File: src/rtl/std_sram_pkg.sv
// rtl/std_sram_pkg.sv - shared constants for the SRAM controller and its response buffer
package std_sram_pkg;

  localparam logic [0:0] ST_INIT = 1'b0;
  localparam logic [0:0] ST_RUN  = 1'b1;

  localparam int RSP_DEPTH = 2;
  localparam int RSP_PTR_W = 1;
  localparam int RSP_CNT_W = 2;

endpackage

File: src/rtl/std_sram_rsp_fifo.sv
// rtl/std_sram_rsp_fifo.sv - 2-entry read response buffer, valid/ready on both sides
module std_sram_rsp_fifo
  import std_sram_pkg::*;
#(
  parameter int DATA_WIDTH = 1
) (
  input  logic                  clk,
  input  logic                  reset,
  input  logic                  in_valid,
  output logic                  in_ready,
  input  logic [DATA_WIDTH-1:0] in_data,
  output logic                  out_valid,
  input  logic                  out_ready,
  output logic [DATA_WIDTH-1:0] out_data
);

  logic [DATA_WIDTH-1:0] mem [RSP_DEPTH];
  logic [RSP_PTR_W-1:0]  wr_ptr;
  logic [RSP_PTR_W-1:0]  rd_ptr;
  logic [RSP_CNT_W-1:0]  count;
  logic                  push;
  logic                  pop;

  assign out_valid = (count != '0);
  // A full buffer still accepts when its head leaves in the same cycle.
  assign in_ready  = (count != RSP_CNT_W'(RSP_DEPTH)) | out_ready;
  assign push      = in_valid & in_ready;
  assign pop       = out_valid & out_ready;
  assign out_data  = out_valid ? mem[rd_ptr] : '0;

  always_ff @(posedge clk) begin
    if (push) begin
      mem[wr_ptr] <= in_data;
    end
  end

  always_ff @(posedge clk or posedge reset) begin
    if (reset) begin
      wr_ptr <= '0;
      rd_ptr <= '0;
      count  <= '0;
    end else begin
      if (push) begin
        wr_ptr <= (wr_ptr == RSP_PTR_W'(RSP_DEPTH - 1)) ? '0 : wr_ptr + RSP_PTR_W'(1);
      end
      if (pop) begin
        rd_ptr <= (rd_ptr == RSP_PTR_W'(RSP_DEPTH - 1)) ? '0 : rd_ptr + RSP_PTR_W'(1);
      end
      case ({push, pop})
        2'b10:   count <= count + RSP_CNT_W'(1);
        2'b01:   count <= count - RSP_CNT_W'(1);
        default: count <= count;
      endcase
    end
  end

endmodule

File: src/rtl/std_sram_ctrl.sv
// rtl/std_sram_ctrl.sv - SRAM controller: clears memory after reset, then serves read/write requests
module std_sram_ctrl
  import std_sram_pkg::*;
#(
  parameter int ADDR_WIDTH = 1,
  parameter int DATA_WIDTH = 1
) (
  input  logic                  clk,
  input  logic                  reset,
  input  logic                  req_valid,
  output logic                  req_ready,
  input  logic                  req_we,
  input  logic [ADDR_WIDTH-1:0] req_addr,
  input  logic [DATA_WIDTH-1:0] req_wdata,
  output logic                  rsp_valid,
  input  logic                  rsp_ready,
  output logic [DATA_WIDTH-1:0] rsp_rdata,
  output logic                  init_done,
  output logic                  sram_en,
  output logic                  sram_we,
  output logic [ADDR_WIDTH-1:0] sram_addr,
  output logic [DATA_WIDTH-1:0] sram_din,
  input  logic [DATA_WIDTH-1:0] sram_dout
);

  logic [0:0]            state;
  logic [ADDR_WIDTH-1:0] init_cnt;
  logic                  in_run;
  logic                  fifo_ready;
  logic                  rsp_push;

  assign in_run = (state == ST_RUN);

  always_ff @(posedge clk or posedge reset) begin
    if (reset) begin
      state    <= ST_INIT;
      init_cnt <= '0;
    end else if (state == ST_INIT) begin
      if (&init_cnt) begin
        state <= ST_RUN;
      end
      init_cnt <= init_cnt + ADDR_WIDTH'(1);
    end
  end

  assign req_ready = in_run & fifo_ready;
  assign init_done = in_run;
  assign rsp_push  = req_valid & req_ready & ~req_we;

  // The clear sequence would otherwise drive the SRAM while reset is held.
  always_comb begin
    sram_en   = 1'b0;
    sram_we   = 1'b0;
    sram_addr = '0;
    sram_din  = '0;
    if (!reset) begin
      if (in_run) begin
        sram_en   = req_valid & req_ready;
        sram_we   = req_we;
        sram_addr = req_addr;
        sram_din  = req_wdata;
      end else begin
        sram_en   = 1'b1;
        sram_we   = 1'b1;
        sram_addr = init_cnt;
      end
    end
  end

  std_sram_rsp_fifo #(
    .DATA_WIDTH(DATA_WIDTH)
  ) u_rsp_fifo (
    .clk      (clk),
    .reset    (reset),
    .in_valid (rsp_push),
    .in_ready (fifo_ready),
    .in_data  (sram_dout),
    .out_valid(rsp_valid),
    .out_ready(rsp_ready),
    .out_data (rsp_rdata)
  );

endmodule

File: config.mk
export PLATFORM = ihp-sg13g2
export DESIGN_NAME = std_sram_ctrl
export DESIGN_NICKNAME = d
export VERILOG_FILES = /design/src/rtl/std_sram_pkg.sv /design/src/rtl/std_sram_rsp_fifo.sv /design/src/rtl/std_sram_ctrl.sv
export SDC_FILE = /design/constraint.sdc
export NUM_CORES = 1
export LEC_CHECK = 0
export BUFFER_PORTS_ARGS = -buffer_cell sg13g2_buf_2
export CORE_AREA = 18 18 81 84
export CTS_CLUSTER_SIZE = 7
export DETAILED_ROUTE_END_ITERATION = 10
export DIE_AREA = 0 0 99 102
export PLACE_DENSITY_LB_ADDON = 0.15
export SLEW_MARGIN = 20
export SYNTH_ARGS = -nofsm -noshare
export SYNTH_HDL_FRONTEND = slang
export SYNTH_SLANG_ARGS = --single-unit
File: constraint.sdc
create_clock -name clk -period 1.5 [get_ports clk]
set_clock_uncertainty 0.2 [all_clocks]
set_input_delay 0 -clock clk [delete_from_list [all_inputs] [get_ports clk]]
set_output_delay 0 -clock clk [all_outputs]
set_load 0.05 [all_outputs]
File: ihp-sg13g2_excerpts/config.mk
# Excerpt of ihp-sg13g2/config.mk
# The design's config.mk overrides what is set with ?=.
export DONT_USE_CELLS += \
sg13g2_lgcp_1 \
sg13g2_sighold \
sg13g2_slgcp_1 \
sg13g2_dfrbp_2
export IO_PLACER_V ?= Metal2
export IO_PLACER_H ?= Metal3
export MIN_ROUTING_LAYER    ?= Metal2
export MAX_ROUTING_LAYER    ?= Metal5
File: ihp-sg13g2_excerpts/tech.lef
# Excerpt of ihp-sg13g2/lef/sg13g2_tech.lef
LAYER Metal1
  TYPE ROUTING ;
  DIRECTION HORIZONTAL ;
  PITCH 0.42 ;
  WIDTH 0.16 ;
END Metal1
LAYER Metal2
  TYPE ROUTING ;
  DIRECTION VERTICAL ;
  PITCH 0.48 ;
  WIDTH 0.20 ;
END Metal2
LAYER Metal3
  TYPE ROUTING ;
  DIRECTION HORIZONTAL ;
  PITCH 0.42 ;
  WIDTH 0.20 ;
END Metal3
LAYER Metal4
  TYPE ROUTING ;
  DIRECTION VERTICAL ;
  PITCH 0.48 ;
  WIDTH 0.20 ;
END Metal4
LAYER Metal5
  TYPE ROUTING ;
  DIRECTION HORIZONTAL ;
  PITCH 0.42 ;
  WIDTH 0.20 ;
END Metal5
# Excerpt of ihp-sg13g2/lef/sg13g2_stdcell.lef
SITE CoreSite
  CLASS CORE ;
  SIZE 0.48 BY 3.78 ;
END CoreSite
File: ihp-sg13g2_excerpts/setRC.tcl
# Excerpt of ihp-sg13g2/setRC.tcl
# Resistance in kohm and capacitance in pF, per um of wire. Final timing uses extracted values instead.
set_layer_rc -layer Metal2 -resistance 2.53519E-03 -capacitance 1.69121E-04
set_layer_rc -layer Metal3 -resistance 1.54329E-03 -capacitance 1.82832E-04
set_layer_rc -layer Metal4 -resistance 6.31424E-04 -capacitance 1.66454E-04
set_layer_rc -layer Metal5 -resistance 6.84051E-04 -capacitance 8.57431E-05
set_wire_rc -signal -resistance 2.07259E-03 -capacitance 1.73072E-04
set_wire_rc -clock -resistance 2.48603E-03 -capacitance 1.44812E-04
File: ihp-sg13g2_excerpts/cells.lib
/* Excerpt of the cell library that the flow read, with its values unchanged. It holds, for a
   selection of cell families, the type with the most total area after synthesis of run 1. Some
   cells of the worst setup path after layout of run 1 are included. Delay tables are given for some
   arcs of that path, cut to the rows and columns near its slews and loads. The other tables are
   samples, cut to their first index points. Everything else is left out. */
/* ihp-sg13g2/lib/sg13g2_stdcell_typ_1p20V_25C.lib */
library (sg13g2_stdcell_typ_1p20V_25C) {
  delay_model : table_lookup;
  capacitive_load_unit (1,pf);
  leakage_power_unit : "1pW";
  time_unit : "1ns";
  voltage_unit : "1V";
  nom_temperature : 25;
  nom_voltage : 1.2;
  operating_conditions (sg13g2_stdcell_typ_1p20V_25C) {
    process : 1;
    temperature : 25;
    voltage : 1.2;
  }
  power_lut_template (POWER_7x7ds1) {
    variable_1 : input_transition_time;
    variable_2 : total_output_net_capacitance;
  }
  lu_table_template (TIMING_DELAY_7x7ds1) {
    variable_1 : input_net_transition;
    variable_2 : total_output_net_capacitance;
  }
  power_lut_template (passive_POWER_7x1ds1) {
    variable_1 : input_transition_time;
  }
  cell (sg13g2_a21oi_1) {
    area : 9.072;
    pin (Y) {
      direction : "output";
      function : "!((A1*A2)+B1)";
      max_capacitance : 0.3;
      timing () {
        related_pin : "A2";
        timing_sense : negative_unate;
        timing_type : combinational;
        cell_fall (TIMING_DELAY_7x7ds1) {
          index_1 ("0.0186, 0.0966, 0.174");
          index_2 ("0.001, 0.0234");
          values ( \
            "0.0437264, 0.138243", \
            "0.0725252, 0.175583", \
            "0.0914559, 0.207923" \
          );
        }
      }
    }
    pin (A1) {
      direction : "input";
      capacitance : 0.00301392;
    }
    pin (A2) {
      direction : "input";
      capacitance : 0.00304949;
    }
    pin (B1) {
      direction : "input";
      capacitance : 0.00287829;
    }
  }
  cell (sg13g2_buf_2) {
    area : 9.072;
    pin (X) {
      direction : "output";
      function : "A";
      max_capacitance : 0.6;
      timing () {
        related_pin : "A";
        timing_sense : positive_unate;
        timing_type : combinational;
        cell_fall (TIMING_DELAY_7x7ds1) {
          index_1 ("0.0186, 0.0966");
          index_2 ("0.001, 0.0468, 0.078");
          values ( \
            "0.0610477, 0.122568, 0.157706", \
            "0.0973287, 0.160149, 0.195372" \
          );
        }
      }
    }
    pin (A) {
      direction : "input";
      capacitance : 0.00261926;
    }
  }
  cell (sg13g2_dfrbpq_1) {
    area : 48.9888;
    cell_leakage_power : 510.516;
    pin (Q) {
      direction : "output";
      function : "IQ";
      max_capacitance : 0.3;
    }
    pin (CLK) {
      direction : "input";
      capacitance : 0.00276968;
      internal_power () {
        rise_power (passive_POWER_7x1ds1) {
          index_1 ("0.0186, 0.0966, 0.174");
          values ( \
            "0.0110468, 0.0106605, 0.0106869" \
          );
        }
      }
    }
    pin (D) {
      direction : "input";
      capacitance : 0.00141962;
    }
    pin (RESET_B) {
      direction : "input";
      capacitance : 0.00508666;
    }
    ff (IQ,IQN) {
      clear : "RESET_B'";
      clocked_on : "CLK";
      next_state : "D";
    }
  }
  cell (sg13g2_dlygate4sd3_1) {
    area : 16.3296;
    pin (X) {
      direction : "output";
      function : "A";
      max_capacitance : 0.3;
      timing () {
        related_pin : "A";
        timing_sense : positive_unate;
        timing_type : combinational;
        cell_fall (TIMING_DELAY_7x7ds1) {
          index_1 ("0.0186, 0.0966");
          index_2 ("0.001, 0.0234");
          values ( \
            "0.35893, 0.437052", \
            "0.402075, 0.480173" \
          );
        }
      }
    }
    pin (A) {
      direction : "input";
      capacitance : 0.00150175;
    }
  }
  cell (sg13g2_mux2_1) {
    area : 18.144;
    cell_leakage_power : 246.339;
    pin (X) {
      direction : "output";
      function : "(!S*A0)+(S*A1)";
      max_capacitance : 0.3;
    }
    pin (A0) {
      direction : "input";
      capacitance : 0.00278055;
    }
    pin (A1) {
      direction : "input";
      capacitance : 0.00288461;
    }
    pin (S) {
      direction : "input";
      capacitance : 0.00505031;
    }
  }
  cell (sg13g2_nand2b_1) {
    area : 9.072;
    pin (Y) {
      direction : "output";
      function : "!(!A_N*B)";
      max_capacitance : 0.3;
      timing () {
        related_pin : "A_N";
        timing_sense : positive_unate;
        timing_type : combinational;
        cell_rise (TIMING_DELAY_7x7ds1) {
          index_1 ("0.0966, 0.174, 0.3294");
          index_2 ("0.001, 0.0234");
          values ( \
            "0.0854411, 0.151485", \
            "0.106475, 0.173123", \
            "0.136113, 0.205001" \
          );
        }
      }
    }
    pin (A_N) {
      direction : "input";
      capacitance : 0.00224218;
    }
    pin (B) {
      direction : "input";
      capacitance : 0.00302537;
    }
  }
  cell (sg13g2_nor3_2) {
    area : 16.3296;
    cell_leakage_power : 185.71;
    pin (Y) {
      direction : "output";
      function : "!(A+B+C)";
      max_capacitance : 0.6;
      timing () {
        related_pin : "C";
        timing_sense : negative_unate;
        timing_type : combinational;
        cell_rise (TIMING_DELAY_7x7ds1) {
          index_1 ("0.0186, 0.0966");
          index_2 ("0.001, 0.0468, 0.078");
          values ( \
            "0.0462979, 0.253526, 0.390759", \
            "0.0695274, 0.282839, 0.420789" \
          );
        }
      }
      internal_power () {
        related_pin : "C";
        rise_power (POWER_7x7ds1) {
          index_1 ("0.0186, 0.0966, 0.174");
          index_2 ("0.001, 0.0468, 0.078");
          values ( \
            "0.00614623, 0.00696937, 0.00694543", \
            "0.00595836, 0.0064926, 0.00653932", \
            "0.00624392, 0.00629698, 0.00667679" \
          );
        }
      }
    }
    pin (A) {
      direction : "input";
      capacitance : 0.00575969;
    }
    pin (B) {
      direction : "input";
      capacitance : 0.0057518;
    }
    pin (C) {
      direction : "input";
      capacitance : 0.00557185;
    }
  }
  cell (sg13g2_xnor2_1) {
    area : 14.5152;
    cell_leakage_power : 194.767;
    pin (Y) {
      direction : "output";
      function : "!(A^B)";
      max_capacitance : 0.3;
    }
    pin (A) {
      direction : "input";
      capacitance : 0.00562179;
    }
    pin (B) {
      direction : "input";
      capacitance : 0.00508831;
    }
  }
}
* Cells and area after synthesis of run 1, for the excerpt's cell types
** Instances and area
- dfrbpq_1 :: number 8, total area 391.9 µm²
- nor3_2 :: number 4, total area 65.3 µm²
- xnor2_1 :: number 4, total area 58.1 µm²
- mux2_1 :: number 3, total area 54.4 µm²
- a21oi_1 :: number 4, total area 36.3 µm²
- nand2b_1 :: number 2, total area 18.1 µm²
- other types (15) :: number 23, total area 203.2 µm²
- all cells :: number 48, total area 827.3 µm²

* Cell delays on the worst setup path of the routed design of run 1
Extracted parasitics: loads include the wires, and delays are computed at the effective capacitance, not at the whole load.
** Launch
- Path type :: input -> output
- Input arrival :: 0.0000 ns
** Arc by arc
- dlygate4sd3_1 :: arc A -> X, transitions fall -> fall, input wire delay 0.0000 ns, input slew 0.0000 ns, output load 0.0032 pF, arc delay 0.3564 ns, output arrival 0.3565 ns
- buf_2 :: arc A -> X, transitions fall -> fall, input wire delay 0.0000 ns, input slew 0.0376 ns, output load 0.0329 pF, arc delay 0.1126 ns, output arrival 0.4690 ns
- nor3_2 :: arc C -> Y, transitions fall -> rise, input wire delay 0.0006 ns, input slew 0.0625 ns, output load 0.0266 pF, arc delay 0.1768 ns, output arrival 0.6464 ns
- nand2b_1 :: arc A_N -> Y, transitions rise -> rise, input wire delay 0.0002 ns, input slew 0.1968 ns, output load 0.0037 pF, arc delay 0.1188 ns, output arrival 0.7654 ns
- a21oi_1 :: arc A2 -> Y, transitions rise -> fall, input wire delay 0.0000 ns, input slew 0.0337 ns, output load 0.0029 pF, arc delay 0.0574 ns, output arrival 0.8229 ns
- buf_2 :: arc A -> X, transitions fall -> fall, input wire delay 0.0000 ns, input slew 0.0566 ns, output load 0.0547 pF, arc delay 0.1492 ns, output arrival 0.9722 ns
** End of the path
- Data arrival time :: 0.9730 ns
- Required time :: 1.3000 ns
- Slack :: 0.3270 ns

==> results of run 1 <==
## logic make-up after synthesis
| group | after synthesis | share of synthesized area |
|---|---|---|
| other | 1 | 0.00877 |
| AO/OA/AOI/OAI | 5 | 0.0570 |
| XOR/XNOR | 4 | 0.0702 |
| flip-flops | 8 | 0.474 |
| multiplexers | 3 | 0.0658 |
| buffers and inverters | 5 | 0.0461 |
| AND/OR/NAND/NOR | 22 | 0.279 |
## metrics by stage
stage,cells,hold slack (ns),cell area [sq um]
5_1_grt,69,0.0442,1020
6_report,69,0.0224,1020
3_3_place_gp,64,0.00454,963
4_1_cts,69,0.0292,1020
3_5_place_dp,64,0.00201,963
2_1_floorplan,49,-0.0853,835
## worst min-delay path by stage
stage / from / end
final: req_valid / u_rsp_fifo.wr_ptr
after global routing: reset / sram_en
after CTS: req_valid / u_rsp_fifo.wr_ptr
after detailed placement: sram_dout / u_rsp_fifo.mem[0]
after global placement: sram_dout / u_rsp_fifo.mem[1]
after floorplan: rsp_ready / u_rsp_fifo.rd_ptr
## cells in the final DEF, fill, tap and decap left out
cell type      synthesis  routed
dlygate4sd3_1          0       2
and3_1                 2       2
inv_2                  1       1
or2_1                  1       1
nor2_1                 5       5
xnor2_1                4       4
or2_2                  1       1
buf_2                  0      18
nand3b_1               1       1
tiehi                  1       2
nand2_1                2       2
nor2b_1                1       1
nor2_2                 1       1
and2_1                 1       1
inv_1                  3       3
dfrbpq_1               8       8
buf_1                  0       1
a21oi_1                4       4
nand3_1                1       1
nand2b_1               2       2
a22oi_1                1       1
mux2_1                 3       3
nor3_2                 4       4
## state kept, by name, indices dropped and copies added (netlist names)
signal / cells
init_done: 1
init_cnt: 1
u_rsp_fifo.rd_ptr: 1
u_rsp_fifo.count: 2
u_rsp_fifo.wr_ptr: 1
u_rsp_fifo.mem: 2
## per-layer routing
metal / vias to the layer above / track usage
Metal1: 205 / -
Metal5: - / 0
Metal3: 0 / 0.0502
Metal4: 0 / 0
Metal2: 159 / 0.0418
## cell type report
type,count,share of cell area
clock buffers,3,0.0266
inverters,4,0.0230
multi-input cells,34,0.381
flip-flops and latches,8,0.383
tie cells,2,0.0142
repair buffers,18,0.172
## power groups by stage
| stage | Combinational (uW) | Sequential, uW | Clock (uW) |
|---|---|---|---|
| 2_1_floorplan | 187 | 418 | 0 |
| 3_3_place_gp | 235 | 431 | 0 |
| 3_5_place_dp | 236 | 430 | 0 |
| 4_1_cts | 240 | 425 | 89.0 |
| 5_1_grt | 257 | 433 | 103 |
| 6_report | 237 | 424 | 86.0 |
## critical path, stage by stage
cell and delay, ns:
dlygate4sd3_1 0.36, buf_2 0.11, nor3_2 0.18, nand2b_1 0.12, a21oi_1 0.06, buf_2 0.15
==> summary.md, run 1 <==
| Metric | Value |
|---|---|
| Status | completed |
| Synth cell count leaders | dfrbpq_1, nor2_1, a21oi_1, nor3_2, xnor2_1 |
| Core Util, Final | 0.255 |
| Most numerous cell in the Yosys netlist | dfrbpq_1 |
| Cell Int Power | 531 uW |
| H-Tree Depth | 1 |
| Max-fanout violation count | 0 |
| Top post-synthesis cells by area | dfrbpq_1, nor3_2, xnor2_1 |
| Final slew viol count | 0 |
| Synthesis-stage register bit count | 8 |
| Metal3 WL | 842 microns |
| Fin nets | 79 |
| DR top layer | Metal3 |
| Port Buffers | 15 |
| RePlAce Congestion | 0.548 |
| Tapcells | 0 |
| Die area | 10100 sq um |
| Crit path launch | rsp_ready |
| Synth top area share | 0.474 |
| Die Y | 102 microns |
| Cell area power density | 730 nW/um^2 |
| Multi-input gate area | 390 sq um |
| Clock Tree Root | buf_2 |
| Diode count | 0 |
| Drt drc | 0 |
| Switch share | 0.289 |
| CTS resizes | 0 |
| Overall power | 747 uW |
| Setup CP Type | in -> out |
| Sequential Power Share | 0.568 |
| R2R Setup Slk | 0.33 ns |
| Num CTS Buffers | 3 |
| First-pass DRT Iterations | 3 |
| Share of cells above drive strength 1 | 0.362 |
| Post-CTS setup buffers | 0 |
| Least-Margin Pin Slew | 0.353 ns |
| Routed len/inst | 21.0 microns |
| Most common flop cell mapped by yosys | dfrbpq_1 |
| Detail Placement HPWL | 1.18 mm |
| First-pass GRT wire length | 2.37 mm |
| Worst setup margin | 0.327 ns |
| Part of the power in the clock network | 0.115 |
| Peak Freq | 853 MHz |
| Routed WL | 1.45 mm |
| Yosys top cell by area | dfrbpq_1 |
| Placeable Area | 4010 sq um |
| Grt total ovfl | 0 |
| CTS Buffer Depth | 2 |
| Metal4 WL | 0 microns |
| Unrepaired setup endpoints after global routing | false |
| Netlist cell types | 21 |
| Slew HR | 0.859 |
| Worst VDD drop | 0.00188 V |
| Net Sw Power | 216 uW |
| Final Hold Viols | 0 |
| Final Setup Violations | 0 |
| Critical Path Source Type | input pin |
| Wire length on Metal2 | 607 microns |
| Required @ worst endpoint | 1.30 ns |
| Io pins | 16 |
| Initial Util | 0.206 |
| Drt initial violations | 12 |
| End of the critical path | sram_en |
| Worst EP arrival | 0.97 ns |
| Min Clock Period, post-route | 1.17 ns |
| Fin crit share | 0.782 |
| Num rows | 17 |
| Via count | 364 |
| Place WS | 0.344 ns |
| Max-cap violations | 0 |
| Final setup TNS | 0 ns |
| Detail Route Antenna Nets | 0 |
| R2R Path Start | init_done |
| Worst-skew pair later-pin latency | 0.15 ns |
| Gate power share | 0.317 |
| Avg Cell Area, Syn | 17.2 sq um |
| # hold bufs at CTS | 2 |
| Worst-path clk slew | 0.05 ns |
| Die Wd | 99 microns |
| CTS tree | done |
| Sink Count | 8 |
| Vias in the first global route | 399 |
| Area grow syn2layout | 23.7% |
| Sequential share of the synthesized area | 0.474 |
| FF/Latch Area | 392 sq um |
| Yosys warnings | 1 |
| HP Class | in -> reg |
| GRT Total Usage | 0.0234 |
| P_leak | 0.190 uW |
| Crit path max fanout | 6 |
| Reg2Reg Depth | 4 |
| Fillers | 283 |
| Worst hold path stage count | 4 |
| Mapped Cells | 48 |
| Pin count of the biggest net entering global routing | 9 |
| Vias per cell | 5.28 |
| Syn Std Cell Area | 827 sq um |
| R2R Path End | u_rsp_fifo.count[1] |
| Endpoint class of the critical path | output pin |
| Initial antenna violation count | 0 |
Power figures use the tool's default switching activity.
==> inputs of run 2 (changes only) <==
==> constraint.sdc (replaced) <==
create_clock -name clk -period 1.1 [get_ports clk]
set_clock_uncertainty 0.2 [all_clocks]
set_input_delay 0 -clock clk [delete_from_list [all_inputs] [get_ports clk]]
set_output_delay 0 -clock clk [all_outputs]
set_load 0.05 [all_outputs]
==> summary.md, run 2 (synthesized netlist as in run 1, its figures left out) <==
| Metric | Value |
|---|---|
| Grt total ovfl | 0 |
| Detail Route Antenna Nets | 0 |
| Io pins | 16 |
| Initial Util | 0.206 |
| Clock Tree Root | buf_2 |
| Required @ worst endpoint | 0.90 ns |
| Critical path cell sequence | inv_2 -> nor3_2 -> nand2b_1 -> a21oi_1 -> buf_4 |
| Drt initial violations | 9 |
| Port Buffers | 15 |
| Fin crit share | 0.937 |
| Non-Filler Instances | 77 |
| Commonest non-fill, non-tap cell in the layout | buf_2 |
| Num CTS Buffers | 3 |
| R2R Path Start | u_rsp_fifo.count[1] |
| Max-cap violations | 0 |
| Diode count | 0 |
| Final slew viol count | 0 |
| Worst EP arrival | 0.83 ns |
| HP Class | in -> reg |
| Area grow syn2layout | 35.3% |
| Placeable Area | 4010 sq um |
| Tapcells | 0 |
| Min-delay src | rsp_ready |
| Top flop regs | u_rsp_fifo.count: 2 flops, u_rsp_fifo.mem: 2 flops |
| CTS Buffer Depth | 2 |
| Vias in the first global route | 424 |
| Crit path launch | u_rsp_fifo.count[1] |
| Unrepaired setup endpoints after global routing | true |
| Detail Placement HPWL | 1.21 mm |
| Overall power | 1050 uW |
| Critical Path Source Type | flip-flop |
| Failing checks | negative hold slack |
| Via count | 384 |
| Dpl cells | 66 |
| Num rows | 17 |
| Status | complete, but fails checks |
| Die Wd | 99 microns |
| WHS | -0.00848 ns |
| First-pass DRT Iterations | 4 |
| Min Clock Period, post-route | 1.03 ns |
| Least-Margin Pin Slew | 0.138 ns |
| Drt drc | 0 |
| Placed Area | 987 sq um |
| Finished Cell Area | 1120 sq um |
| Worst-path clk slew | 0.06 ns |
| Max-fanout violation count | 0 |
| Final Setup Violations | 0 |
| # hold bufs at CTS | 4 |
| Cell area power density | 937 nW/um^2 |
| Crit path max fanout | 6 |
| Peak Freq | 970 MHz |
| Endpoint class of the critical path | output pin |
| Vias per cell | 4.99 |
| CTS tree | done |
| Reg2Reg Depth | 5 |
| First-pass GRT wire length | 2.46 mm |
| Core Util, Final | 0.279 |
| Final setup TNS | 0 ns |
| Worst path max stage delay | 0.22 ns |
| Fin nets | 86 |
| P_leak | 0.185 uW |
| Sink Count | 8 |
| Die Y | 102 microns |
| RePlAce Congestion | 0.535 |
| Most frequent cells in the layout | buf_2, buf_1, nor2_1, dfrbpq_1 |
| Worst-skew pair later-pin latency | 0.15 ns |
| Final Hold Viols | 1 |
| Worst hold path stage count | 5 |
| Worst VDD drop | 0.00249 V |
| Setup CP Type | reg -> out |
| Routed WL | 1.53 mm |
| Initial antenna violation count | 0 |
| Share of cells above drive strength 1 | 0.390 |
| Routed len/inst | 19.9 microns |
| Die area | 10100 sq um |
| CP max-delay cell | dfrbpq_2 |
| Slew HR | 0.945 |
| Pin count of the biggest net entering global routing | 9 |
| GRT Total Usage | 0.0229 |
| H-Tree Depth | 1 |
run 2: repair_timing:
item / in CTS / in global routing
setup buffers: 0 / 3
pin swaps: 1 / 1
resized for setup: 3 / 1
hold endpoints to repair: 9 / 1
setup endpoints to repair: 1 / 2
run 2: worst max-delay path: cells and delay by family (launching register included):
family                 cells  cell delay, ns
AO/OA/AOI/OAI              1            0.06
buffers and inverters      2            0.16
flip-flops                 1            0.22
AND/OR/NAND/NOR            2            0.23
run 2: report_power, final:
part | switching (uW) | internal (uW)
combinational | 181 | 155
sequential | 52.1 | 531
clock | 65.9 | 64.1
run 2: metal layers:
layer	vias to the layer above	part of all wire	routed length [microns]	global-route usage
Metal1	219	-	-	-
Metal2	165	0.46	703	0.0475
Metal3	0	0.54	831	0.0442
Metal4	0	0	0	0
Metal5	-	0	0	0
run 2: layout make-up:
type / instances / area, sq um
sequential: 8 / 397
multi-input combinational: 34 / 390
tie: 2 / 14.5
timing repair buffer: 25 / 258
inverter: 4 / 25.4
fill: 287 / 2890
clock buffer: 4 / 34.5
run 2: final timing paths:
check / slack, ns / end
worst max-delay path: 0.07 / sram_en
max in group asynchronous: 0.27 / u_rsp_fifo.rd_ptr
worst min-delay path: -0.008 / u_rsp_fifo.wr_ptr
min in group asynchronous: 0.28 / init_done
worst max register to register: 0.09 / u_rsp_fifo.mem[0]
worst min register to register: 0.10 / init_cnt
run 2: per-stage QoR:
step	hold slack [ns]	setup slack (ns)
global route	0.00671	-0.0118
global placement	0.00253	0.122
detailed placement	0.00454	0.105
finish	-0.00848	0.0692
CTS	-0.0503	0.0127
floorplan	-0.0853	0.0472
==> inputs of run 3 (changes only) <==
--- a/config.mk
+++ b/config.mk
@@ -7,6 +7,7 @@
 export LEC_CHECK = 0
 export BUFFER_PORTS_ARGS = -buffer_cell sg13g2_buf_2
 export CORE_AREA = 18 18 81 84
+export CTS_BUF_LIST = sg13g2_buf_4 sg13g2_buf_8
 export CTS_CLUSTER_SIZE = 7
 export DETAILED_ROUTE_END_ITERATION = 10
 export DIE_AREA = 0 0 99 102
==> summary.md, run 3 (synthesized netlist as in run 1, its figures left out) <==
| Metric | Value |
|---|---|
| Status | complete, but fails checks |
| Metal4 WL | 14 microns |
| Worst path max stage delay | 0.21 ns |
| Io pins | 16 |
| Reg2Reg Depth | 5 |
| Max-cap violations | 0 |
| Critical Path Source Type | flip-flop |
| Peak Freq | 971 MHz |
| Routed WL | 1.53 mm |
| Diode count | 0 |
| Slew HR | 0.945 |
| Vias per cell | 5.04 |
| Initial Util | 0.206 |
| Least-Margin Pin Slew | 0.138 ns |
| P_leak | 0.185 uW |
| Num CTS Buffers | 3 |
| Cell area power density | 964 nW/um^2 |
| Metal3 WL | 830 microns |
| Routed len/inst | 19.9 microns |
| CTS tree | done |
| Endpoint class of the critical path | output pin |
| Initial antenna violation count | 0 |
| Grt total ovfl | 0 |
| Min Clock Period, post-route | 1.03 ns |
| Overall power | 1090 uW |
| Crit path max fanout | 6 |
| Drt drc | 0 |
| First-pass DRT Iterations | 4 |
| Top flop regs | u_rsp_fifo.count: 2 flops, u_rsp_fifo.mem: 2 flops |
| Port Buffers | 15 |
| Placeable Area | 4010 sq um |
| Drt initial violations | 11 |
| R2R Path End | u_rsp_fifo.mem[1] |
| Area grow syn2layout | 37.1% |
| Tapcells | 0 |
| Final slew viol count | 0 |
| Core Util, Final | 0.283 |
| Failing checks | negative hold slack |
| Switch share | 0.277 |
| Detail Route Antenna Nets | 0 |
| Fin nets | 86 |
| Sequential Power Share | 0.535 |
| Num rows | 17 |
| Max-fanout violation count | 0 |
| Place WS | 0.105 ns |
| Net Sw Power | 303 uW |
| Critical path's top delay family | simple AND/OR/NAND/NOR gates |
| Worst VDD drop | 0.00277 V |
| H-Tree Depth | 1 |
| Fin crit share | 0.936 |
| Hold Path End | u_rsp_fifo.wr_ptr |
| Gate power share | 0.308 |
| Cell Int Power | 790 uW |
| Pin count of the biggest net entering global routing | 9 |
| Crit path buffers/inverters | 2 |
| Worst setup margin | 0.0703 ns |
| Die Wd | 99 microns |
| Worst hold path stage count | 5 |
| Critical path cell sequence | inv_2 -> nor3_2 -> nand2b_1 -> a21oi_1 -> buf_4 |
| Wire length on Metal2 | 685 microns |
| Most frequent cells in the layout | buf_2, nor2_1, buf_4, dfrbpq_1, buf_1 |
| Final Setup Violations | 0 |
| Fillers | 286 |
| Commonest non-fill, non-tap cell in the layout | buf_2 |
| FF/Latch Area | 397 sq um |
| CTS Buffer Depth | 2 |
| HP Class | in -> reg |
| Worst EP arrival | 0.83 ns |
| Multi-input gate area | 390 sq um |
| CP max-delay cell | dfrbpq_2 |
| Worst-skew pair later-pin latency | 0.16 ns |
| Worst-path clk slew | 0.04 ns |
| Final setup TNS | 0 ns |
| First-pass GRT wire length | 2.41 mm |
| Via count | 388 |
| Setup CP Type | reg -> out |
| R2R Path Start | u_rsp_fifo.count[1] |
| Clock Tree Root | buf_4 |
| Min-delay src | rsp_ready |
| Detail Placement HPWL | 1.21 mm |
| RePlAce Congestion | 0.535 |
| R2R Setup Slk | 0.10 ns |
| Die area | 10100 sq um |
| WHS | -0.0178 ns |
| Share of cells above drive strength 1 | 0.390 |
| Required @ worst endpoint | 0.90 ns |
| Vias in the first global route | 410 |
| Final Hold Viols | 1 |
| Die Y | 102 microns |
| Crit path depth | 5 |
| Sink Count | 8 |
| GRT Total Usage | 0.0225 |
| Part of the power in the clock network | 0.157 |
## run 3: cell count changes in the layout (fill, tap and decap cells not counted)
cell,delta
buf_4,+3
buf_2,-3
buf_1,-1
inv_1,+1
## run 3: what timing repair did
item,4_1_cts,5_1_grt
setup endpoints to repair,1,2
hold buffers,3,1
pin swaps,1,1
endpoints found under the hold margin,9,3
resized for setup,3,1
setup buffers,0,3
## run 3: worst max path at each step
| stage | slack, ns | start | end |
|---|---|---|---|
| finish | 0.07 | u_rsp_fifo.count[1] | sram_en |
| global route | -0.002 | u_rsp_fifo.count[1] | sram_en |
| CTS | 0.01 | u_rsp_fifo.count[1] | sram_en |
| detailed placement | 0.10 | u_rsp_fifo.count[1] | u_rsp_fifo.mem[1] |
| global placement | 0.12 | u_rsp_fifo.count[1] | u_rsp_fifo.mem[1] |
| floorplan | 0.05 | init_done | u_rsp_fifo.mem[1] |
## run 3: per-stage QoR
stage,cell area [sq um],instances
global route,1130,77
floorplan,836,49
CTS,1090,73
finish,1130,77
detailed placement,987,66
global placement,987,66
## run 3: final cells by class
class | instances | area share
Clock buffer | 3 | 0.0384
Clock inverter | 1 | 0.00480
Inverter | 4 | 0.0224
Multi-Input combinational cell | 34 | 0.344
Sequential cell | 8 | 0.350
Tie cell | 2 | 0.0128
Timing Repair Buffer | 25 | 0.227
## run 3: tightest hold or removal path, delay by kind of cell
| family | cells | cell delay [ns] |
|---|---|---|
| xor+xnor | 1 | 0.06 |
| buf+inv | 2 | 0.12 |
| simple gates | 2 | 0.11 |
## run 3: per-layer routing
metal | GRT usage | vias to the layer above | part of all wire
Metal5 | 0 | - | 0
Metal2 | 0.0465 | 163 | 0.45
Metal1 | - | 221 | -
Metal3 | 0.0435 | 4 | 0.54
Metal4 | 0 | 0 | 0.0092
## run 3: power groups by stage
| stage | clock network, uW | registers, uW | logic [uW] |
|---|---|---|---|
| 5_1_grt | 196 | 597 | 366 |
| 3_3_place_gp | 0 | 584 | 326 |
| 4_1_cts | 180 | 586 | 335 |
| 6_report | 171 | 585 | 337 |
| 3_5_place_dp | 0 | 586 | 324 |
| 2_1_floorplan | 0 | 570 | 254 |
